The PDK used here is ASAP7 with modified .lib files: the timing, capacitance and power values were changed, while the .lef, .gds and wire RC files are unchanged. All results below are for the modified .lib, and differ from what the original PDK gives.

===== src/rtl/irq_gen_if.sv =====
// Register port between the memory stage and irq_gen.
// The master side drives the write/read strobes; irq_gen returns registered read data.
interface irq_gen_if;
    logic        wen;
    logic [1:0]  waddr;
    logic [31:0] wdata;
    logic [1:0]  raddr;
    logic [31:0] rdata;

    modport master (
        output wen,
        output waddr,
        output wdata,
        output raddr,
        input  rdata
    );

    modport slave (
        input  wen,
        input  waddr,
        input  wdata,
        input  raddr,
        output rdata
    );
endinterface


===== src/rtl/irq_gen.sv =====
// Interrupt source block: down-counting timer on bit 0, fifteen external edge sources on bits 15:1.
// Build option IRQ_GEN_SYNC_EN adds two-flop synchronizers on ext_irq (otherwise a single sample flop).
module irq_gen #(
    parameter logic [15:0] RESET_MASK = 16'hFFFF
) (
    input  logic        clk,
    input  logic        rst_n,
    input  logic        clk_en,
    input  logic [14:0] ext_irq,
    irq_gen_if.slave    bus,
    output logic [15:0] interrupts
);

    localparam logic [1:0] ADDR_CTRL   = 2'd0;
    localparam logic [1:0] ADDR_COUNT  = 2'd1;
    localparam logic [1:0] ADDR_RELOAD = 2'd2;
    localparam logic [1:0] ADDR_MASK   = 2'd3;

    logic        r_en;
    logic        r_auto;
    logic [31:0] r_count;
    logic [31:0] r_reload;
    logic [15:0] r_mask;
    logic [14:0] r_ext_prev;

    logic        w_wr_ctrl;
    logic        w_wr_count;
    logic        w_wr_reload;
    logic        w_wr_mask;
    logic        w_tick;
    logic        w_fire;
    logic        w_en_nxt;
    logic        w_auto_nxt;
    logic [31:0] w_count_nxt;
    logic [31:0] w_reload_nxt;
    logic [15:0] w_mask_nxt;
    logic [31:0] w_rdata_nxt;
    logic [14:0] w_ext_level;
    logic [14:0] w_ext_rise;
    logic [15:0] w_event;

    // One enabled timer step: decrement, or on zero reload (AUTO) / park at zero (one-shot).
    function automatic logic [31:0] timer_step(
        input logic [31:0] count,
        input logic [31:0] reload,
        input logic        auto_mode
    );
        if (count != 32'd0) begin
            return count - 32'd1;
        end else if (auto_mode) begin
            return reload;
        end else begin
            return 32'd0;
        end
    endfunction

    // Write decode and timer next-state; software writes to CTRL/COUNT override the timer.
    always_comb begin
        w_wr_ctrl    = 1'b0;
        w_wr_count   = 1'b0;
        w_wr_reload  = 1'b0;
        w_wr_mask    = 1'b0;
        if (bus.wen) begin
            case (bus.waddr)
                ADDR_CTRL:   w_wr_ctrl   = 1'b1;
                ADDR_COUNT:  w_wr_count  = 1'b1;
                ADDR_RELOAD: w_wr_reload = 1'b1;
                ADDR_MASK:   w_wr_mask   = 1'b1;
                default:     w_wr_ctrl   = 1'b0;
            endcase
        end else begin
            w_wr_ctrl = 1'b0;
        end

        w_tick = clk_en & r_en;
        w_fire = w_tick & (r_count == 32'd0);

        w_en_nxt     = r_en;
        w_auto_nxt   = r_auto;
        w_count_nxt  = r_count;
        w_reload_nxt = r_reload;
        w_mask_nxt   = r_mask;

        if (w_wr_ctrl) begin
            w_en_nxt   = bus.wdata[0];
            w_auto_nxt = bus.wdata[1];
        end else if (w_wr_count) begin
            w_en_nxt = r_en;
        end else if (w_fire && !r_auto) begin
            w_en_nxt = 1'b0;
        end else begin
            w_en_nxt = r_en;
        end

        if (w_wr_count) begin
            w_count_nxt = bus.wdata;
        end else if (w_wr_ctrl) begin
            w_count_nxt = r_count;
        end else if (w_tick) begin
            w_count_nxt = timer_step(r_count, r_reload, r_auto);
        end else begin
            w_count_nxt = r_count;
        end

        if (w_wr_reload) begin
            w_reload_nxt = bus.wdata;
        end else begin
            w_reload_nxt = r_reload;
        end

        if (w_wr_mask) begin
            w_mask_nxt = bus.wdata[15:0];
        end else begin
            w_mask_nxt = r_mask;
        end
    end

`ifdef IRQ_GEN_SYNC_EN
    logic [14:0] r_sync1;
    logic [14:0] r_sync2;

    // Two-flop synchronizer for the asynchronous request lines.
    always_ff @(posedge clk or negedge rst_n) begin
        if (!rst_n) begin
            r_sync1 <= 15'd0;
            r_sync2 <= 15'd0;
        end else begin
            r_sync1 <= ext_irq;
            r_sync2 <= r_sync1;
        end
    end

    assign w_ext_level = r_sync2;
`else
    logic [14:0] r_samp;

    // Single sample flop; ext_irq is assumed synchronous to clk in this build.
    always_ff @(posedge clk or negedge rst_n) begin
        if (!rst_n) begin
            r_samp <= 15'd0;
        end else begin
            r_samp <= ext_irq;
        end
    end

    assign w_ext_level = r_samp;
`endif

    assign w_ext_rise = w_ext_level & ~r_ext_prev;
    assign w_event    = {w_ext_rise, w_fire};

    // Read mux over pre-edge register values; unused bits read as zero.
    always_comb begin
        w_rdata_nxt = 32'd0;
        case (bus.raddr)
            ADDR_CTRL:   w_rdata_nxt = {30'd0, r_auto, r_en};
            ADDR_COUNT:  w_rdata_nxt = r_count;
            ADDR_RELOAD: w_rdata_nxt = r_reload;
            ADDR_MASK:   w_rdata_nxt = {16'd0, r_mask};
            default:     w_rdata_nxt = 32'd0;
        endcase
    end

    // Software-visible registers and timer state.
    always_ff @(posedge clk or negedge rst_n) begin
        if (!rst_n) begin
            r_en     <= 1'b0;
            r_auto   <= 1'b0;
            r_count  <= 32'd0;
            r_reload <= 32'd0;
            r_mask   <= RESET_MASK;
        end else begin
            r_en     <= w_en_nxt;
            r_auto   <= w_auto_nxt;
            r_count  <= w_count_nxt;
            r_reload <= w_reload_nxt;
            r_mask   <= w_mask_nxt;
        end
    end

    // Edge-detect history, masked event pulses and read data; all run regardless of clk_en.
    always_ff @(posedge clk or negedge rst_n) begin
        if (!rst_n) begin
            r_ext_prev <= 15'd0;
            interrupts <= 16'd0;
            bus.rdata  <= 32'd0;
        end else begin
            r_ext_prev <= w_ext_level;
            interrupts <= w_event & r_mask;
            bus.rdata  <= w_rdata_nxt;
        end
    end

endmodule


===== src/flat_wrapper.sv =====
// flat-port wrapper written by rule: the top's interface ports become plain ports
module irq_gen_flat 
#(
    parameter logic [15:0] RESET_MASK = 16'hFFFF
)
  (clk, rst_n, clk_en, ext_irq, interrupts, bus_wen, bus_waddr, bus_wdata, bus_raddr, bus_rdata);
  irq_gen_if bus_i ();
  input  logic clk;
  input  logic rst_n;
  input  logic clk_en;
  input  logic [14:0] ext_irq;
  output logic [15:0] interrupts;
  input wire logic [$bits(bus_i.wen)-1:0] bus_wen;
  input wire logic [$bits(bus_i.waddr)-1:0] bus_waddr;
  input wire logic [$bits(bus_i.wdata)-1:0] bus_wdata;
  input wire logic [$bits(bus_i.raddr)-1:0] bus_raddr;
  output wire logic [$bits(bus_i.rdata)-1:0] bus_rdata;
  assign bus_i.wen = bus_wen;
  assign bus_i.waddr = bus_waddr;
  assign bus_i.wdata = bus_wdata;
  assign bus_i.raddr = bus_raddr;
  assign bus_rdata = bus_i.rdata;
  irq_gen #(.RESET_MASK(RESET_MASK)) u_core (.clk(clk), .rst_n(rst_n), .clk_en(clk_en), .ext_irq(ext_irq), .bus(bus_i), .interrupts(interrupts));
endmodule

===== config.mk =====
export PLATFORM = asap7
export DESIGN_NAME = irq_gen_flat
export DESIGN_NICKNAME = d
export VERILOG_FILES = /design/src/rtl/irq_gen_if.sv /design/src/rtl/irq_gen.sv /design/src/flat_wrapper.sv
export SDC_FILE = /design/constraint.sdc
export NUM_CORES = 1
export LEC_CHECK = 0
export BUFFER_PORTS_ARGS = -buffer_cell BUFx4_ASAP7_75t_R
export CORE_ASPECT_RATIO = 2
export CORE_UTILIZATION = 54
export CORNER = WC
export CTS_CLUSTER_DIAMETER = 50
export DETAILED_ROUTE_END_ITERATION = 10
export PLACE_DENSITY = 0.83
export SETUP_SLACK_MARGIN = 15.0
export SLEW_MARGIN = 20
export SYNTH_ARGS = -nofsm -noshare
export SYNTH_HDL_FRONTEND = slang
export SYNTH_SLANG_ARGS = --single-unit
export WC_NLDM_LIB_FILES = /design/modified/asap7sc7p5t_AO_RVT_SS_nldm_211120.lib /design/modified/asap7sc7p5t_INVBUF_RVT_SS_nldm_220122.lib /design/modified/asap7sc7p5t_OA_RVT_SS_nldm_211120.lib /design/modified/asap7sc7p5t_SIMPLE_RVT_SS_nldm_211120.lib /design/modified/asap7sc7p5t_SEQ_RVT_SS_nldm_220123.lib

===== constraint.sdc =====
# times in ps, capacitances in fF
create_clock -name clk -period 680 [get_ports clk]
set_input_delay 34 -clock clk [delete_from_list [all_inputs] [get_ports clk]]
set_output_delay 34 -clock clk [all_outputs]
set_load 2 [all_outputs]

===== asap7_excerpts/config.mk =====
# Excerpt of asap7/config.mk
# A value set with ?= is a default, which the design's own settings replace.
export DONT_USE_CELLS          = *x1p*_ASAP7* *xp*_ASAP7*
export DONT_USE_CELLS          += SDF* ICG*
export PLACE_DENSITY ?= 0.60
export MIN_ROUTING_LAYER       ?= M2
export MIN_CLK_ROUTING_LAYER   ?= M4
export MAX_ROUTING_LAYER       ?= M7

===== asap7_excerpts/tech.lef =====
# Excerpt of asap7/lef/asap7_tech_1x_201209.lef
LAYER M1
  TYPE ROUTING ;
  DIRECTION VERTICAL ;
  PITCH 0.036 ;
  WIDTH 0.018 ;
END M1
LAYER M2
  TYPE ROUTING ;
  DIRECTION HORIZONTAL ;
  WIDTH 0.018 ;
  PITCH 0.045 0.036 ;
END M2
LAYER M3
  TYPE ROUTING ;
  DIRECTION VERTICAL ;
  PITCH 0.036 ;
  WIDTH 0.018 ;
END M3
LAYER M4
  TYPE ROUTING ;
  DIRECTION HORIZONTAL ;
  PITCH 0.048 ;
  WIDTH 0.024 ;
END M4
LAYER M5
  TYPE ROUTING ;
  DIRECTION VERTICAL ;
  PITCH 0.048 ;
  WIDTH 0.024 ;
END M5
LAYER M6
  TYPE ROUTING ;
  DIRECTION HORIZONTAL ;
  PITCH 0.064 ;
  WIDTH 0.032 ;
END M6
LAYER M7
  TYPE ROUTING ;
  DIRECTION VERTICAL ;
  PITCH 0.064 ;
  WIDTH 0.032 ;
  TYPE ROUTING ;
  DIRECTION VERTICAL ;
END M7
# Excerpt of asap7/lef/asap7sc7p5t_28_R_1x_220121a.lef
SITE asap7sc7p5t
  CLASS CORE ;
  SIZE 0.054 BY 0.270 ;
END asap7sc7p5t

===== asap7_excerpts/setRC.tcl =====
# Excerpt of asap7/setRC.tcl
# kohm/um and fF/um, for estimates until the routed wires are extracted.
set_layer_rc -layer M2 -resistance 4.62311E-02 -capacitance 1.84542E-01
set_layer_rc -layer M3 -resistance 3.63251E-02 -capacitance 1.53955E-01
set_layer_rc -layer M4 -resistance 2.03083E-02 -capacitance 1.89434E-01
set_layer_rc -layer M5 -resistance 1.93005E-02 -capacitance 1.71593E-01
set_layer_rc -layer M6 -resistance 1.18619E-02 -capacitance 1.76146E-01
set_layer_rc -layer M7 -resistance 1.25311E-02 -capacitance 1.47030E-01
set_wire_rc -signal -resistance 3.23151E-02 -capacitance 1.73323E-01
set_wire_rc -clock -resistance 5.13971E-02 -capacitance 1.44549E-01

===== asap7_excerpts/modified/cells.lib =====
/* Modified .lib (not the original ASAP7 values) */
/* An excerpt, not the whole library; the values are the modified ones that the flow read. It holds,
   for a selection of cell families, the type with the most total area after synthesis of the first
   run. It also covers part of the worst setup path after synthesis of the first run. Delay tables
   are given for some arcs of that path, cut to the rows and columns near its slews and loads. Of an
   arc's conditions, only those that set its delay on the path are kept. Further tables are
   examples, with their first few index points only. Units and nominal conditions, the same in each
   file, are given once. Other cells, attributes and tables are omitted. */
/* /design/modified/asap7sc7p5t_AO_RVT_SS_nldm_211120.lib (modified) */
library (asap7sc7p5t_AO_RVT_SS_nldm_211120) {
  delay_model : table_lookup;
  capacitive_load_unit (1,ff);
  leakage_power_unit : "1pW";
  time_unit : "1ps";
  voltage_unit : "1V";
  nom_voltage : 0.63;
  lu_table_template (delay_template_7x7_x1) {
    variable_1 : input_net_transition;
    variable_2 : total_output_net_capacitance;
  }
  power_lut_template (power_template_7x7_x1) {
    variable_1 : input_transition_time;
    variable_2 : total_output_net_capacitance;
  }
  cell (AO21x1_ASAP7_75t_R) {
    area : 0.08748;
    leakage_power () {
      value : 1276.46;
    }
    pin (Y) {
      direction : output;
      function : "(A1 * A2) + (B)";
      timing () {
        related_pin : "A1";
        timing_sense : positive_unate;
        timing_type : combinational;
        cell_rise (delay_template_7x7_x1) {
          index_1 ("5, 10, 20");
          index_2 ("0.72, 1.44, 2.88");
          values ( \
            "24.7757, 30.0478, 39.7611", \
            "26.0436, 31.3188, 41.0306", \
            "28.4957, 33.7365, 43.4516" \
          );
        }
      }
      internal_power () {
        related_pin : "B";
        when : "(!A1 * !A2)";
        rise_power (power_template_7x7_x1) {
          index_1 ("5, 10, 20");
          index_2 ("0.72, 1.44");
          values ( \
            "0.0767877, 0.0793067", \
            "0.0745634, 0.0771799", \
            "0.0704738, 0.0727889" \
          );
        }
      }
    }
    pin (A1) {
      direction : input;
      capacitance : 0.370444;
    }
    pin (A2) {
      direction : input;
      capacitance : 0.380341;
    }
    pin (B) {
      direction : input;
      capacitance : 0.380982;
    }
  }
}
/* /design/modified/asap7sc7p5t_INVBUF_RVT_SS_nldm_220122.lib (modified) */
library (asap7sc7p5t_INVBUF_RVT_SS_nldm_211120) {
  lu_table_template (delay_template_7x7_x1) {
    variable_1 : input_net_transition;
    variable_2 : total_output_net_capacitance;
  }
  power_lut_template (power_template_7x7_x1) {
    variable_1 : input_transition_time;
    variable_2 : total_output_net_capacitance;
  }
  cell (BUFx2_ASAP7_75t_R) {
    area : 0.0729;
    leakage_power () {
      value : 1282.41;
    }
    pin (Y) {
      direction : output;
      function : "A";
      internal_power () {
        related_pin : "A";
        rise_power (power_template_7x7_x1) {
          index_1 ("5, 10, 20");
          index_2 ("1.44, 2.88, 5.76");
          values ( \
            "0.112286, 0.1174, 0.121403", \
            "0.110734, 0.115677, 0.119722", \
            "0.107318, 0.111507, 0.115777" \
          );
        }
      }
    }
    pin (A) {
      direction : input;
      capacitance : 0.501435;
    }
  }
  cell (BUFx5_ASAP7_75t_R) {
    area : 0.11664;
    pin (Y) {
      direction : output;
      function : "A";
      timing () {
        related_pin : "A";
        timing_sense : positive_unate;
        timing_type : combinational;
        cell_rise (delay_template_7x7_x1) {
          index_1 ("10, 20, 40, 80");
          index_2 ("2.88, 5.76, 11.52");
          values ( \
            "37.4267, 43.3989, 53.72", \
            "42.21, 48.168, 58.2392", \
            "51.293, 57.2021, 67.4224", \
            "66.4078, 72.5187, 82.895" \
          );
        }
      }
    }
    pin (A) {
      direction : input;
      capacitance : 0.581639;
    }
  }
  cell (INVx1_ASAP7_75t_R) {
    area : 0.04374;
    leakage_power () {
      value : 346.507;
    }
    pin (Y) {
      direction : output;
      function : "!A";
      timing () {
        related_pin : "A";
        timing_sense : negative_unate;
        timing_type : combinational;
        cell_rise (delay_template_7x7_x1) {
          index_1 ("5, 10, 20");
          index_2 ("0.72, 1.44");
          values ( \
            "9.63795, 14.1846", \
            "11.3543, 15.9323", \
            "14.7537, 19.4279" \
          );
        }
      }
    }
    pin (A) {
      direction : input;
      capacitance : 0.4688;
    }
  }
}
/* /design/modified/asap7sc7p5t_OA_RVT_SS_nldm_211120.lib (modified) */
library (asap7sc7p5t_OA_RVT_SS_nldm_211120) {
  lu_table_template (delay_template_7x7_x1) {
    variable_1 : input_net_transition;
    variable_2 : total_output_net_capacitance;
  }
  cell (OA222x2_ASAP7_75t_R) {
    area : 0.17496;
    pin (Y) {
      direction : output;
      function : "(A1 * B1 * C1) + (A1 * B1 * C2) + (A1 * B2 * C1) + (A1 * B2 * C2) + (A2 * B1 * C1) + (A2 * B1 * C2) + (A2 * B2 * C1) + (A2 * B2 * C2)";
      timing () {
        related_pin : "A2";
        timing_sense : positive_unate;
        timing_type : combinational;
        when : "(!A1 * !B1 * B2 * !C1 * C2)";
        cell_rise (delay_template_7x7_x1) {
          index_1 ("20, 40, 80, 160");
          index_2 ("1.44, 2.88, 5.76");
          values ( \
            "73.8576, 83.9391, 100.457", \
            "82.9878, 93.1751, 110.174", \
            "100.599, 110.72, 127.247", \
            "127.484, 138.004, 154.653" \
          );
        }
      }
    }
    pin (A1) {
      direction : input;
      capacitance : 0.449112;
    }
    pin (A2) {
      direction : input;
      capacitance : 0.412959;
    }
    pin (B1) {
      direction : input;
      capacitance : 0.412432;
    }
    pin (B2) {
      direction : input;
      capacitance : 0.376909;
    }
    pin (C1) {
      direction : input;
      capacitance : 0.415269;
    }
    pin (C2) {
      direction : input;
      capacitance : 0.390605;
    }
  }
  cell (OAI21x1_ASAP7_75t_R) {
    area : 0.11664;
    pin (Y) {
      direction : output;
      function : "(!A1 * !A2) + (!B)";
      timing () {
        related_pin : "A2";
        timing_sense : negative_unate;
        timing_type : combinational;
        cell_rise (delay_template_7x7_x1) {
          index_1 ("20, 40");
          index_2 ("0.72, 1.44");
          values ( \
            "27.0456, 33.6881", \
            "32.9129, 40.4248" \
          );
        }
      }
    }
    pin (A1) {
      direction : input;
      capacitance : 0.843157;
    }
    pin (A2) {
      direction : input;
      capacitance : 0.716981;
    }
    pin (B) {
      direction : input;
      capacitance : 0.957399;
    }
  }
  cell (OAI22x1_ASAP7_75t_R) {
    area : 0.1458;
    leakage_power () {
      value : 2047.76;
    }
    pin (Y) {
      direction : output;
      function : "(!A1 * !A2) + (!B1 * !B2)";
    }
    pin (A1) {
      direction : input;
      capacitance : 0.808826;
    }
    pin (A2) {
      direction : input;
      capacitance : 0.922328;
    }
    pin (B1) {
      direction : input;
      capacitance : 0.738143;
    }
    pin (B2) {
      direction : input;
      capacitance : 0.851545;
    }
  }
}
/* /design/modified/asap7sc7p5t_SIMPLE_RVT_SS_nldm_211120.lib (modified) */
library (asap7sc7p5t_SIMPLE_RVT_SS_nldm_211120) {
  lu_table_template (delay_template_7x7_x1) {
    variable_1 : input_net_transition;
    variable_2 : total_output_net_capacitance;
  }
  cell (AND3x1_ASAP7_75t_R) {
    area : 0.08748;
    leakage_power () {
      value : 1055.46;
    }
    pin (Y) {
      direction : output;
      function : "(A * B * C)";
    }
    pin (A) {
      direction : input;
      capacitance : 0.587075;
    }
    pin (B) {
      direction : input;
      capacitance : 0.546912;
    }
    pin (C) {
      direction : input;
      capacitance : 0.546067;
    }
  }
  cell (AND3x4_ASAP7_75t_R) {
    area : 0.20412;
    pin (Y) {
      direction : output;
      function : "(A * B * C)";
      timing () {
        related_pin : "A";
        timing_sense : positive_unate;
        timing_type : combinational;
        cell_rise (delay_template_7x7_x1) {
          index_1 ("10, 20, 40, 80");
          index_2 ("2.88, 5.76, 11.52");
          values ( \
            "55.9754, 65.7102, 82.0863", \
            "60.2437, 69.9623, 86.2204", \
            "69.5325, 79.2978, 95.7242", \
            "84.3995, 94.1946, 110.732" \
          );
        }
      }
    }
    pin (A) {
      direction : input;
      capacitance : 0.994727;
    }
    pin (B) {
      direction : input;
      capacitance : 0.949775;
    }
    pin (C) {
      direction : input;
      capacitance : 0.983866;
    }
  }
  cell (NAND2x1_ASAP7_75t_R) {
    area : 0.08748;
    leakage_power () {
      value : 652.736;
    }
    pin (Y) {
      direction : output;
      function : "(!A) + (!B)";
      timing () {
        related_pin : "B";
        timing_sense : negative_unate;
        timing_type : combinational;
        cell_fall (delay_template_7x7_x1) {
          index_1 ("20, 40");
          index_2 ("0.72, 1.44, 2.88, 5.76");
          values ( \
            "17.2019, 21.8247, 29.8276, 45.7718", \
            "22.204, 28.5521, 38.5457, 54.8499" \
          );
        }
      }
    }
    pin (A) {
      direction : input;
      capacitance : 0.860156;
    }
    pin (B) {
      direction : input;
      capacitance : 0.859733;
    }
  }
  cell (NOR2x1_ASAP7_75t_R) {
    area : 0.08748;
    leakage_power () {
      value : 716.841;
    }
    pin (Y) {
      direction : output;
      function : "(!A * !B)";
      timing () {
        related_pin : "A";
        timing_sense : negative_unate;
        timing_type : combinational;
        cell_rise (delay_template_7x7_x1) {
          index_1 ("5, 10");
          index_2 ("0.72, 1.44");
          values ( \
            "17.9887, 23.9873", \
            "20.0941, 26.1372" \
          );
        }
      }
    }
    pin (A) {
      direction : input;
      capacitance : 0.68635;
    }
    pin (B) {
      direction : input;
      capacitance : 0.697627;
    }
  }
  cell (OR3x1_ASAP7_75t_R) {
    area : 0.08748;
    leakage_power () {
      value : 937.357;
    }
    pin (Y) {
      direction : output;
      function : "(A) + (B) + (C)";
      timing () {
        related_pin : "A";
        timing_sense : positive_unate;
        timing_type : combinational;
        cell_rise (delay_template_7x7_x1) {
          index_1 ("5, 10");
          index_2 ("0.72, 1.44, 2.88");
          values ( \
            "25.2185, 31.6073, 43.8495", \
            "27.5048, 33.9249, 46.2248" \
          );
        }
      }
    }
    pin (A) {
      direction : input;
      capacitance : 0.450327;
    }
    pin (B) {
      direction : input;
      capacitance : 0.41894;
    }
    pin (C) {
      direction : input;
      capacitance : 0.419368;
    }
  }
  cell (TIEHIx1_ASAP7_75t_R) {
    area : 0.04374;
    leakage_power () {
      value : 0.857675;
    }
    pin (H) {
      direction : output;
      function : "1";
    }
  }
  cell (XNOR2x2_ASAP7_75t_R) {
    area : 0.16038;
    leakage_power () {
      value : 2000.78;
    }
    pin (Y) {
      direction : output;
      function : "(A * B) + (!A * !B)";
      timing () {
        related_pin : "A";
        timing_sense : positive_unate;
        timing_type : combinational;
        when : "B";
        cell_rise (delay_template_7x7_x1) {
          index_1 ("5, 10");
          index_2 ("1.44, 2.88");
          values ( \
            "42.5382, 50.3886", \
            "44.3036, 52.1568" \
          );
        }
      }
    }
    pin (A) {
      direction : input;
      capacitance : 0.685665;
    }
    pin (B) {
      direction : input;
      capacitance : 0.652681;
    }
  }
}
/* /design/modified/asap7sc7p5t_SEQ_RVT_SS_nldm_220123.lib (modified) */
library (asap7sc7p5t_SEQ_RVT_SS_nldm_220123) {
  lu_table_template (delay_template_7x7) {
    variable_1 : input_net_transition;
    variable_2 : total_output_net_capacitance;
  }
  power_lut_template (passive_power_template_7x1) {
    variable_1 : input_transition_time;
  }
  cell (DFFASRHQNx1_ASAP7_75t_R) {
    area : 0.37908;
    leakage_power () {
      value : 2923.2;
    }
    pin (QN) {
      direction : output;
      function : "IQN";
      timing () {
        related_pin : "CLK";
        timing_sense : non_unate;
        timing_type : rising_edge;
        cell_rise (delay_template_7x7) {
          index_1 ("5, 10");
          index_2 ("2.88, 5.76");
          values ( \
            "149.418, 183.782", \
            "152.271, 186.634" \
          );
        }
      }
    }
    pin (CLK) {
      direction : input;
      capacitance : 0.347186;
      internal_power () {
        when : "(!D * !RESETN * !SETN * !QN)";
        rise_power (passive_power_template_7x1) {
          index_1 ("5, 10");
          values ( \
            "0.286562, 0.28444" \
          );
        }
      }
    }
    pin (D) {
      direction : input;
      capacitance : 0.422249;
    }
    pin (RESETN) {
      direction : input;
      capacitance : 0.56322;
    }
    pin (SETN) {
      direction : input;
      capacitance : 0.821128;
    }
    ff (IQN,IQNN) {
      clear : "!SETN";
      clocked_on : "CLK";
      next_state : "!D";
      preset : "!RESETN";
    }
  }
}

Results with the modified .lib:
Cells and area after synthesis of the first run, for the excerpt's cell types
cells by type
  library cell                   number  area of all instances (um^2)
  DFFASRHQNx1                    160     60.653
  BUFx2                          101     7.363
  AO21x1                         65      5.686
  INVx1                          120     5.249
  OAI22x1                        34      4.957
  NOR2x1                         54      4.724
  NAND2x1                        38      3.324
  AND3x1                         33      2.887
  OAI21x1                        23      2.683
  XNOR2x2                        16      2.566
  OR3x1                          20      1.750
  AND3x4                         2       0.408
  OA222x2                        1       0.175
  BUFx5                          1       0.117
  TIEHIx1                        1       0.044
  types not in the excerpt (23)  125     15.805
  all cells                      794     118.390

Worst setup path after synthesis of the first run, arc by arc
No wires, ideal clock.

start of the path
  path type = reg-to-reg
  launch clock arrival = 0.0 ps

arc by arc
  library cell  pins       transitions   input slew (ps)  fanout  output load (fF)  arc delay (ps)  arrival at the output (ps)
  DFFASRHQNx1   CLK -> QN  rise -> rise  0.0              6       4.41              164.8           164.8
  AND4x2        B -> Y     rise -> rise  127.4            4       2.53              121.4           286.3
  AND4x1        A -> Y     rise -> rise  54.1             1       0.58              74.8            361.1
  BUFx5         A -> Y     rise -> rise  32.6             9       7.49              56.9            418.0
  AND3x4        A -> Y     rise -> rise  37.9             3       2.61              67.6            485.7
  BUFx6f        A -> Y     rise -> rise  32.9             10      4.49              40.2            525.9
  NAND2x1       B -> Y     rise -> fall  21.7             3       1.83              24.6            550.5
  OAI21x1       A2 -> Y    fall -> rise  34.1             1       0.41              28.1            578.5
  OA222x2       A2 -> Y    rise -> rise  50.4             1       1.11              85.2            663.7
  BUFx6f        A -> Y     rise -> rise  32.7             1       0.42              33.6            697.3

end of the path
  arrival = 697.3 ps
  required time = 628.9 ps
  slack = -68.4 ps

Results with the modified .lib:
==> reports/qor.yml, run 1 <==
run_status:
  status: "finished, violations left"
  failed_checks: "negative setup slack"
worst_setup_path:
  critPathMaxFanout: 6
  slowest_stage: "DFFASRHQNx1"
  cp.required_ps: 784
  worstPathCellList: "BUFx3 -> AND4x2 -> AND4x2 -> NAND3x2 -> BUFx6f -> OR3x1 -> OA211x2 -> OAI22x1"
  cp.arrival_ps: 830
  worst-path-buf-inv: 2
  max_stage_delay_ps: 144
  endpoint_kind: "register"
  critical_path.top_delay_family: "simple AND/OR/NAND/NOR gates"
  crit_path_frequent_cell: "AND4x2"
  start_kind: "register"
  critical_path_class: "reg2reg"
worst_hold_path:
  hold_path_class: "in2reg"
placed_design:
  dpl_cell_area_um2: 138
  port_buffers: 102
  place_hpwl_um: 1850
  place_congestion: 0.606
floorplan:
  row_count: 77
  die_h_um: 22.9
  dieWidth_um: 12.5
  num_io_pins: 103
  core_um2: 217
  start_util_pct: 54.6
  dieArea_um2: 286
yosys:
  synth.area.top_cells: "DFFASRHQNx1, BUFx2, AO21x1"
  yosysTopAreaCellShare_pct: 51.2
  syn_area_um2: 118
  synth-seq-cells: 160
  ys_seq_area_share_pct: 51.2
  netlist_instances: 794
  yosysTopAreaCell: "DFFASRHQNx1"
  yosysWarnings: 1
  synth-main-ff-cell: "DFFASRHQNx1"
  async_flop_share_pct: 100
  avgSynthCellArea_um2: 0.149
  synthTopCellsByCount: "DFFASRHQNx1, INVx1, BUFx2"
  synthDistinctLibCells: 38
  synth.most_common_cell: "DFFASRHQNx1"
cts:
  cts_root_buf: "BUFx4"
  htreeDepth: 4
  cts_sinks: 160
  cts_tree: "done"
  cts_buffer_depth: 2
  cts.clk_slew.worst_paths_ps: 31
  clock_latency_ps: 164
  cts_made_buffers: 17
detailed_routing:
  wire_per_inst_um: 1.92
  dr_wl_m4_um: 237
  drc: 0
  drtIter0Drc: 204
  m3_length_um: 1620
  first_pass_iters: 5
  postRouteAntennaNets: 0
  wl_m2_um: 734
  viasPerCell: 6.32
  vias: 9057
  drt_wl_total_um: 2750
grt:
  grt_pass1_vias: 8890
  top_usage_layer: "M3"
  track_usage_pct: 12.2
  grt_pass1_wl_um: 4350
  use_m2_pct: 21.3
  grt_start_max_net_pins: 77
  use_m3_pct: 29.0
  overflow: 0
  m4_usage_pct: 3.13
cells_and_area:
  multiInputGateArea_um2: 44.2
  final-seq-area_um2: 60.7
  nNetsFinal: 1321
  final_cell_area_um2: 161
  syn2layout_area_growth_pct: 35.8
  n_fill_cell: 1033
  antennaDiodeCount: 0
  drive_above_1_share_pct: 40.8
  final_util_pct: 74.2
power:
  ir_worst_vdd_uv: 2410
  power.share.combinational_pct: 31.4
  p_int_mw: 0.523
  net-switching-power_mw: 0.208
  power_leakage_nw: 1130
  swShare_pct: 28.4
  total_power_mw: 0.732
  power_frac_seq_pct: 45.6
  clkPwrFrac_pct: 23.0
  powerDensity_mw_per_mm2: 4550
sta:
  relSlewSlack_pct: 24.0
  maxSlewViolCount: 0
  finClkSkew_ps: 10.1
  fin_crit_ps: 726
  setup_violations: 26
  max_freq_mhz: 1380
  rsz0062_at_grt: "true"
  fin_crit_sh_pct: 107
  finalWorstSetupSlack_ps: -45.7
  hold_viol: 0
  worst_pin_slew_ps: 243
flow_run:
  drv_cap: 0
[power groups by stage]
stage	clock (mW)	sequential [mW]	combinational [mW]
floorplan	0	0.349	0.147
global placement	0	0.339	0.199
detailed placement	0	0.340	0.201
CTS	0.169	0.334	0.226
global route	0.176	0.336	0.240
finish	0.168	0.334	0.230
[what timing repair did]
| action | CTS | global route |
|---|---|---|
| pin swaps | 18 | 18 |
| hold buffers | 194 | 5 |
| endpoints found under the setup margin | 29 | 33 |
| gates cloned | 3 | 0 |
| hold endpoints to repair | 205 | 10 |
| setup buffers | 15 | 7 |
[worst min-delay path: cells and delay by family]
kind / cells / cell delay [ps]
and+or+nand+nor: 2 / 96
buffers and inverters: 2 / 56
AOI/OAI and AO/OA: 1 / 22
[path summary, 6_finish.rpt]
check	start	end	slack (ps)	cells past startpoint
max	u_core.r_count[1]$_DFFE_PN0P_	u_core.r_count[3]$_DFFE_PN0P_	-46	8
min	bus_wen	u_core.r_en$_DFFE_PN0P_	9	5
max reg2reg	u_core.r_count[1]$_DFFE_PN0P_	u_core.r_count[3]$_DFFE_PN0P_	-46	8
min reg2reg	u_core.r_samp[0]$_DFF_PN0_	u_core.r_ext_prev[0]$_DFF_PN0_	97	1
max in group asynchronous	rst_n	u_core.r_mask[7]$_DFFE_PN1P_	489	6
min in group asynchronous	rst_n	u_core.bus.rdata[0]$_DFF_PN0_	18	6
[cells in the final DEF, fill, tap and decap left out, drive strengths merged, types with 2 or more instances in the layout]
cell type    n
AND2        12
AOI21        7
INV        130
OA21        10
XNOR2       16
OR3         20
OA211       24
AND3        35
OR4          2
AOI221       6
AND4        20
OAI21       23
NOR2        54
OAI22       34
OR2          2
DFFASRHQN  160
AO21        65
AO221        7
TIEHI      160
AO32        10
AND5         9
XOR2         2
NAND2       38
BUF        426
[per-layer routing]
metal / share of wire, % / up-vias
M7: 0.11 / -
M6: 0 / 2
M5: 5.4 / 2
M4: 8.6 / 125
M3: 59 / 605
M2: 27 / 4950
M1: - / 3373
[state kept, by name, indices dropped and copies added (netlist names)]
signal             cells
u_core.bus.rdata      32
u_core.interrupts     16
u_core.r_auto          1
u_core.r_count        32
u_core.r_en            1
u_core.r_ext_prev     15
u_core.r_mask         16
u_core.r_reload       32
u_core.r_samp         15
[layout make-up]
| type | instances | area share, % |
|---|---|---|
| tap | 154 | 2.79 |
| inverter | 120 | 3.26 |
| clock inverter | 11 | 0.789 |
| sequential | 160 | 37.7 |
| multi-input combinational | 402 | 27.5 |
| tie | 160 | 4.35 |
| clock buffer | 21 | 2.60 |
| timing repair buffer | 405 | 21.0 |
[stage by stage]
step	worst slack, ps	hold WS [ps]	std cells	TNS [ps]
floorplan	-61.0	-32.0	953	-1144
global placement	-29.9	53.4	1176	-292
detailed placement	-41.2	53.6	1176	-489
CTS	-30.8	0.790	1420	-396
global route	-52.2	0.985	1433	-996
finish	-45.7	8.69	1433	-628
[cells by family (layout without fill, tap and decap cells)]
family / count (synthesis) / in the layout / share of synthesized area [%]
xor+xnor: 18 / 18 / 2.44
compound gates: 191 / 191 / 18.8
flops: 160 / 160 / 51.2
other cells: 1 / 160 / 0.0369
simple gates: 193 / 193 / 15.8
buf+inv: 231 / 557 / 11.6
No activity file was read; power rests on OpenSTA's default activity.
==> inputs of run 2 (changes only) <==
--- a/config.mk
+++ b/config.mk
@@ -7,6 +7,7 @@
 export LEC_CHECK = 0
 export BUFFER_PORTS_ARGS = -buffer_cell BUFx4_ASAP7_75t_R
 export CORE_ASPECT_RATIO = 2
+export CORE_MARGIN = 1.2
 export CORE_UTILIZATION = 54
 export CORNER = WC
 export CTS_CLUSTER_DIAMETER = 50
Results with the modified .lib:
==> run 2 against run 1 <==
  * The flow still finishes with violations (negative setup slack)
  * Cell area fell by 1.4%
  * Cell count fell by 1.0%
  * Worst setup slack improved by 23 ps
  * Combinational power fell by 3%
  * First-iteration DRC count rose by 4.9%
  * Maximum frequency rose by 3.2%
  * Flip-flop and latch count did not move
  * Largest cell class unchanged
==> reports/qor.yml, run 2 (synthesis results as in run 1) <==
cells_and_area:
  instances_no_fill: 1418  # was 1433
  drive_above_1_share_pct: 40.0  # was 40.8%
  multiInputGateArea_um2: 44.0  # was 44.2 µm²
  final-seq-area_um2: 60.7  # unchanged
  most-common-layout-cells: "BUFx2, DFFASRHQNx1, TIEHIx1"  # unchanged
  syn2layout_area_growth_pct: 33.9  # was 35.8%
  nNetsFinal: 1310  # was 1321
  n_fill_cell: 973  # was 1033
  layout_commonest_cell: "BUFx2"  # unchanged
  antennaDiodeCount: 0  # unchanged
  top_regs: "u_core.bus.rdata (32), u_core.r_count (32), u_core.r_reload (32)"  # unchanged
floorplan:
  dieWidth_um: 12.9  # was 12.5 µm
  start_util_pct: 55.4  # was 54.6%
  dieArea_um2: 300  # was 286 µm²
  die_h_um: 23.3  # was 22.9 µm
  row_count: 76  # was 77
  num_io_pins: 103  # unchanged
  core_um2: 214  # was 217 µm²
grt:
  grt_pass1_wl_um: 4330  # was 4350 µm
  grt_pass1_vias: 8797  # was 8890
  track_usage_pct: 11.4  # was 12.2%
  grt_start_max_net_pins: 78  # was 77
  overflow: 0  # unchanged
worst_setup_path:
  cp.arrival_ps: 814  # was 830 ps
  cp.required_ps: 791  # was 784 ps
  critical_path_class: "reg2reg"  # unchanged
  critPathMaxFanout: 5  # was 6
  start_kind: "register"  # unchanged
  endpoint_kind: "register"  # unchanged
detailed_routing:
  wl_m2_um: 711  # was 734 µm
  dr_wl_m4_um: 265  # was 237 µm
  m3_length_um: 1630  # was 1620 µm
  wire_per_inst_um: 1.94  # was 1.92 µm
  drtIter0Drc: 214  # was 204
  postRouteAntennaNets: 0  # unchanged
  drt_wl_total_um: 2750  # about the same
  first_pass_iters: 4  # was 5
  viasPerCell: 6.29  # was 6.32
  drc: 0  # unchanged
  vias: 8923  # was 9057
sta:
  max_freq_mhz: 1420  # was 1380 MHz
  relSlewSlack_pct: 22.8  # was 24.0%
  setup_tns_ps: -254  # was -628 ps
  rsz0062_at_grt: "true"  # unchanged
  worst_pin_slew_ps: 247  # was 243 ps
  hold_viol: 0  # unchanged
  maxSlewViolCount: 0  # unchanged
  finalWorstSetupSlack_ps: -23.0  # was -45.7 ps
  fin_crit_ps: 703  # was 726 ps
  setup_violations: 20  # was 26
  finClkSkew_ps: 9.95  # was 10.1 ps
  hold_slack_ps: 9.90  # was 8.69 ps
  fin_crit_sh_pct: 103  # was 107%
cts:
  cts_buffer_depth: 2  # unchanged
  htreeDepth: 4  # unchanged
  cts_made_buffers: 17  # unchanged
  cts_root_buf: "BUFx4"  # unchanged
  cts.clk_slew.worst_paths_ps: 30  # was 31 ps
  cts_tree: "done"  # unchanged
  clock_latency_ps: 161  # was 164 ps
  cts_sinks: 160  # unchanged
worst_hold_path:
  hold_path_class: "in2async"  # was in2reg
power:
  ir_worst_vdd_uv: 2320  # was 2410 µV
  power_leakage_nw: 1100  # was 1130 nW
  powerDensity_mw_per_mm2: 4480  # was 4550 mW/mm²
placed_design:
  place_hpwl_um: 1880  # was 1850 µm
  placedCellCount: 1171  # was 1176
  place_congestion: 0.632  # was 0.606
  port_buffers: 102  # unchanged
run_status:
  failed_checks: "negative setup slack"  # unchanged
  status: "finished, violations left"  # unchanged
flow_run:
  drv_cap: 0  # unchanged
run 2: cell types whose count changed in the layout (fill, tap and decap cells not counted), sizes merged:
cell	change
BUF	-12
CKINVDC	-1
run 2: layout make-up:
class	count	area share, %
flip-flops and latches	160	38.3
multi-input cells	402	27.8
repair buffers	394	20.6
tie cells	160	4.42
inverters	120	3.31
well taps	152	2.80
clock buffers	20	2.40
clock inverters	10	0.469
run 2: report_power, final:
part,internal [mW],leakage [nW],switching [mW]
Sequential,0.310,274,0.0261
Clock,0.0793,58.4,0.0716
Combinational,0.121,764,0.102
run 2: per-layer routing:
metal  up-vias  track usage, %  part of all wire [%]
M5           0            4.52                   4.9
M3         592            27.8                    59
M2        4882            19.6                    26
M6           0               0                     0
M1        3349               -                     -
M7           -          0.0377                     0
M4         100            3.09                   9.7
run 2: worst paths after layout:
check / startpoint / end / slack [ps] / depth (start not counted)
worst max-delay path: u_core.r_count[18]$_DFFE_PN0P_ / u_core.r_count[16]$_DFFE_PN0P_ / -23 / 7
worst min-delay path: rst_n / u_core.r_count[6]$_DFFE_PN0P_ / 10 / 5
worst max register to register: u_core.r_count[18]$_DFFE_PN0P_ / u_core.r_count[16]$_DFFE_PN0P_ / -23 / 7
worst min register to register: u_core.r_samp[12]$_DFF_PN0_ / u_core.r_ext_prev[12]$_DFF_PN0_ / 96 / 1
max in group asynchronous: rst_n / u_core.r_mask[0]$_DFFE_PN1P_ / 518 / 5
min in group clk: bus_wdata[17] / u_core.r_reload[17]$_DFFE_PN0P_ / 12 / 5
run 2: repair_timing:
action                     CTS  global route
setup buffers               11             8
setup endpoints to repair   30            28
hold endpoints to repair   216             4
gates cloned                 1             1
pin swaps                   16            11
hold buffers               191             3
run 2: worst max-delay path: stages (launching register included):
cell,delay [ps]
DFFASRHQNx1,140
AND4x2,106
AND5x2,118
BUFx2,53
AND3x4,76
AND3x1,60
OR4x1,39
OA211x2,58
run 2: through the flow:
step | instance area (µm²) | power, mW | utilization, % | setup WS [ps]
final | 159 | 0.710 | 74.1 | -23.0
after global routing | 159 | 0.730 | 74.1 | -31.3
after detailed placement | 138 | 0.538 | 64.4 | -28.2
after CTS | 157 | 0.705 | 73.6 | -11.9
after global placement | 138 | 0.534 | 64.3 | -21.0
after floorplan | 126 | 0.495 | - | -61.0
==> inputs of run 3 (changes only) <==
==> constraint.sdc (replaced) <==
# times in ps, capacitances in fF
create_clock -name clk -period 680 [get_ports clk]
set_input_delay 136 -clock clk [delete_from_list [all_inputs] [get_ports clk]]
set_output_delay 136 -clock clk [all_outputs]
set_load 2 [all_outputs]
Results with the modified .lib:
==> run 3 against run 2 <==
  * The run still ends with negative setup slack unresolved
  * Critical endpoint is now u_core.r_count[28]$_DFFE_PN0P_
  * Largest cell class unchanged
  * Maximum frequency grew 0.35%
  * Largest power group unchanged
  * Cell area decreased by 7.1%
  * Non-clock buffer count shrank 170
  * Power decreased by 0.23%
  * First-iteration DRC count grew 1.9%
  * Die area unchanged
  * Highest routed layer unchanged
  * Hold slack worse by 0.69 ps
  * Clock skew fell by 0.19 ps
==> reports/qor.yml, run 3 (synthesis results as in run 1) <==
run_status:
  status: "finished, violations left"  # unchanged
  failed_checks: "negative setup slack"  # unchanged
worst_setup_path:
  r2r_slack_ps: -21  # was -23 ps
  max_stage_delay_ps: 157  # was 140 ps
  reg2reg_to: "u_core.r_count[28]$_DFFE_PN0P_"  # was u_core.r_count[16]$_DFFE_PN0P_
  r2r_cells: 6  # was 7
  critical_path_class: "reg2reg"  # unchanged
  cp.arrival_ps: 847  # was 814 ps
  endpoint_kind: "register"  # unchanged
  cp.required_ps: 827  # was 791 ps
  start_kind: "register"  # unchanged
  slowest_stage: "DFFASRHQNx1"  # unchanged
  r2r-start: "u_core.r_count[1]$_DFFE_PN0P_"  # was u_core.r_count[18]$_DFFE_PN0P_
  critPathMaxFanout: 5  # unchanged
  worstPathCellList: "AND5x2 -> AND4x2 -> AND4x1 -> XNOR2x2 -> AO221x1 -> OA211x2"  # was AND4x2 -> AND5x2 -> BUFx2 -> AND3x4 -> AND3x1 -> OR4x1 -> OA211x2
floorplan:
  start_util_pct: 55.4  # unchanged
  dieWidth_um: 12.9  # unchanged
  row_count: 76  # unchanged
  core_um2: 214  # unchanged
  die_h_um: 23.3  # unchanged
  num_io_pins: 103  # unchanged
  dieArea_um2: 300  # unchanged
sta:
  finalWorstSetupSlack_ps: -20.6  # was -23.0 ps
  maxSlewViolCount: 0  # unchanged
  fin_crit_sh_pct: 103  # about the same
  finClkSkew_ps: 9.76  # was 9.95 ps
  setup_violations: 20  # unchanged
  hold_viol: 0  # unchanged
  fin_crit_ps: 701  # was 703 ps
  rsz0062_at_grt: "true"  # unchanged
  worst_pin_slew_ps: 238  # was 247 ps
  relSlewSlack_pct: 25.5  # was 22.8%
  max_freq_mhz: 1430  # was 1420 MHz
detailed_routing:
  viasPerCell: 6.61  # was 6.29
  wire_per_inst_um: 1.99  # was 1.94 µm
  postRouteAntennaNets: 0  # unchanged
  drc: 0  # unchanged
  vias: 8268  # was 8923
  drtIter0Drc: 218  # was 214
  first_pass_iters: 4  # unchanged
  drt_wl_total_um: 2490  # was 2750 µm
cells_and_area:
  n_fill_cell: 1021  # was 973
  drive_above_1_share_pct: 31.1  # was 40.0%
  top_regs: "u_core.bus.rdata (32), u_core.r_count (32), u_core.r_reload (32)"  # unchanged
  final_cell_area_um2: 147  # was 159 µm²
  nNetsFinal: 1140  # was 1310
  syn2layout_area_growth_pct: 24.4  # was 33.9%
  antennaDiodeCount: 0  # unchanged
  most-common-layout-cells: "DFFASRHQNx1, TIEHIx1, INVx1"  # was BUFx2, DFFASRHQNx1, TIEHIx1
power:
  total_power_mw: 0.708  # was 0.710 mW
  powerDensity_mw_per_mm2: 4810  # was 4480 mW/mm²
  power_leakage_nw: 1000  # was 1100 nW
  ir_worst_vdd_uv: 2150  # was 2320 µV
cts:
  htreeDepth: 4  # unchanged
  cts_made_buffers: 17  # unchanged
  cts_root_buf: "BUFx4"  # unchanged
  cts_tree: "done"  # unchanged
  clock_latency_ps: 162  # was 161 ps
  cts.clk_slew.worst_paths_ps: 30  # about the same
  cts_buffer_depth: 2  # unchanged
  cts_sinks: 160  # unchanged
placed_design:
  dpl_cell_area_um2: 138  # about the same
  port_buffers: 102  # unchanged
  place_congestion: 0.626  # was 0.632
  post-place-ws_ps: -18.9  # was -28.2 ps
  place_hpwl_um: 1870  # was 1880 µm
worst_hold_path:
  whs_path_depth: 2
  min_to: "u_core.r_reload[24]$_DFFE_PN0P_"
  min_from: "bus_wdata[24]"
  hold_path_class: "in2reg"  # was in2async
grt:
  track_usage_pct: 10.3  # was 11.4%
  grt_pass1_wl_um: 3870  # was 4330 µm
  overflow: 0  # unchanged
  grt_start_max_net_pins: 67  # was 78
  grt_pass1_vias: 7730  # was 8797
flow_run:
  drv_cap: 0  # unchanged
run 3: layout make-up:
class	count	area [µm²]	share of cell area [%]
Clock inverter	10	0.816	0.554
Inverter	120	5.25	3.56
Clock buffer	22	4.39	2.98
Timing Repair Buffer	224	20.3	13.8
Multi-Input combinational cell	402	44.5	30.2
Tap cell	152	4.43	3.01
Tie cell	160	7.00	4.75
Sequential cell	160	60.7	41.2
run 3: power by group:
part,internal (mW),leakage (nW),switching (mW)
Sequential,0.309,274,0.0259
Clock,0.0910,67.6,0.0746
Combinational,0.109,659,0.0970
run 3: what timing repair did:
item / CTS / global route
resized for setup: 12 / 7
endpoints found under the setup margin: 30 / 30
setup buffers: 10 / 5
hold buffers: 17 / 10
pin swaps: 19 / 17
endpoints found under the hold margin: 64 / 11
cloned: 1 / 0
run 3: worst max-delay path by stage:
stage,cells after the start,endpoint,startpoint
5_1_grt,7,u_core.r_count[1]$_DFFE_PN0P_,u_core.r_count[0]$_DFFE_PN0P_
4_1_cts,6,u_core.r_count[28]$_DFFE_PN0P_,u_core.r_count[1]$_DFFE_PN0P_
3_5_place_dp,7,u_core.r_count[1]$_DFFE_PN0P_,u_core.r_count[0]$_DFFE_PN0P_
6_report,6,u_core.r_count[28]$_DFFE_PN0P_,u_core.r_count[1]$_DFFE_PN0P_
3_3_place_gp,6,u_core.r_count[19]$_DFFE_PN0P_,u_core.r_count[0]$_DFFE_PN0P_
2_1_floorplan,9,u_core.r_count[30]$_DFFE_PN0P_,u_core.r_count[2]$_DFFE_PN0P_
run 3: metal layers:
layer	part of all wire (%)	track usage (%)	wire length, µm	up-vias
M1	-	-	-	3011
M2	28	18.0	697	4634
M3	58	24.5	1460	538
M4	9.3	3.33	231	85
M5	4.3	3.63	106	0
M6	0	0	0	0
M7	0	0	0	-
run 3: worst max-delay path: cells and delay by family, from the launching register on:
| family | cells | cell delay, ps |
|---|---|---|
| compound gates | 2 | 117 |
| flops | 1 | 157 |
| simple gates | 3 | 329 |
| xor+xnor | 1 | 81 |
run 3: per-stage QoR:
step           TNS [ps]  util (%)  hold WS [ps]  std cells
2_1_floorplan     -1144         -          70.0        953
5_1_grt            -526      68.9         0.269       1250
3_5_place_dp       -268      64.5           105       1175
4_1_cts           -77.6      68.2         0.248       1235
6_report           -212      68.9          9.21       1250
3_3_place_gp      -73.4      64.5           103       1175
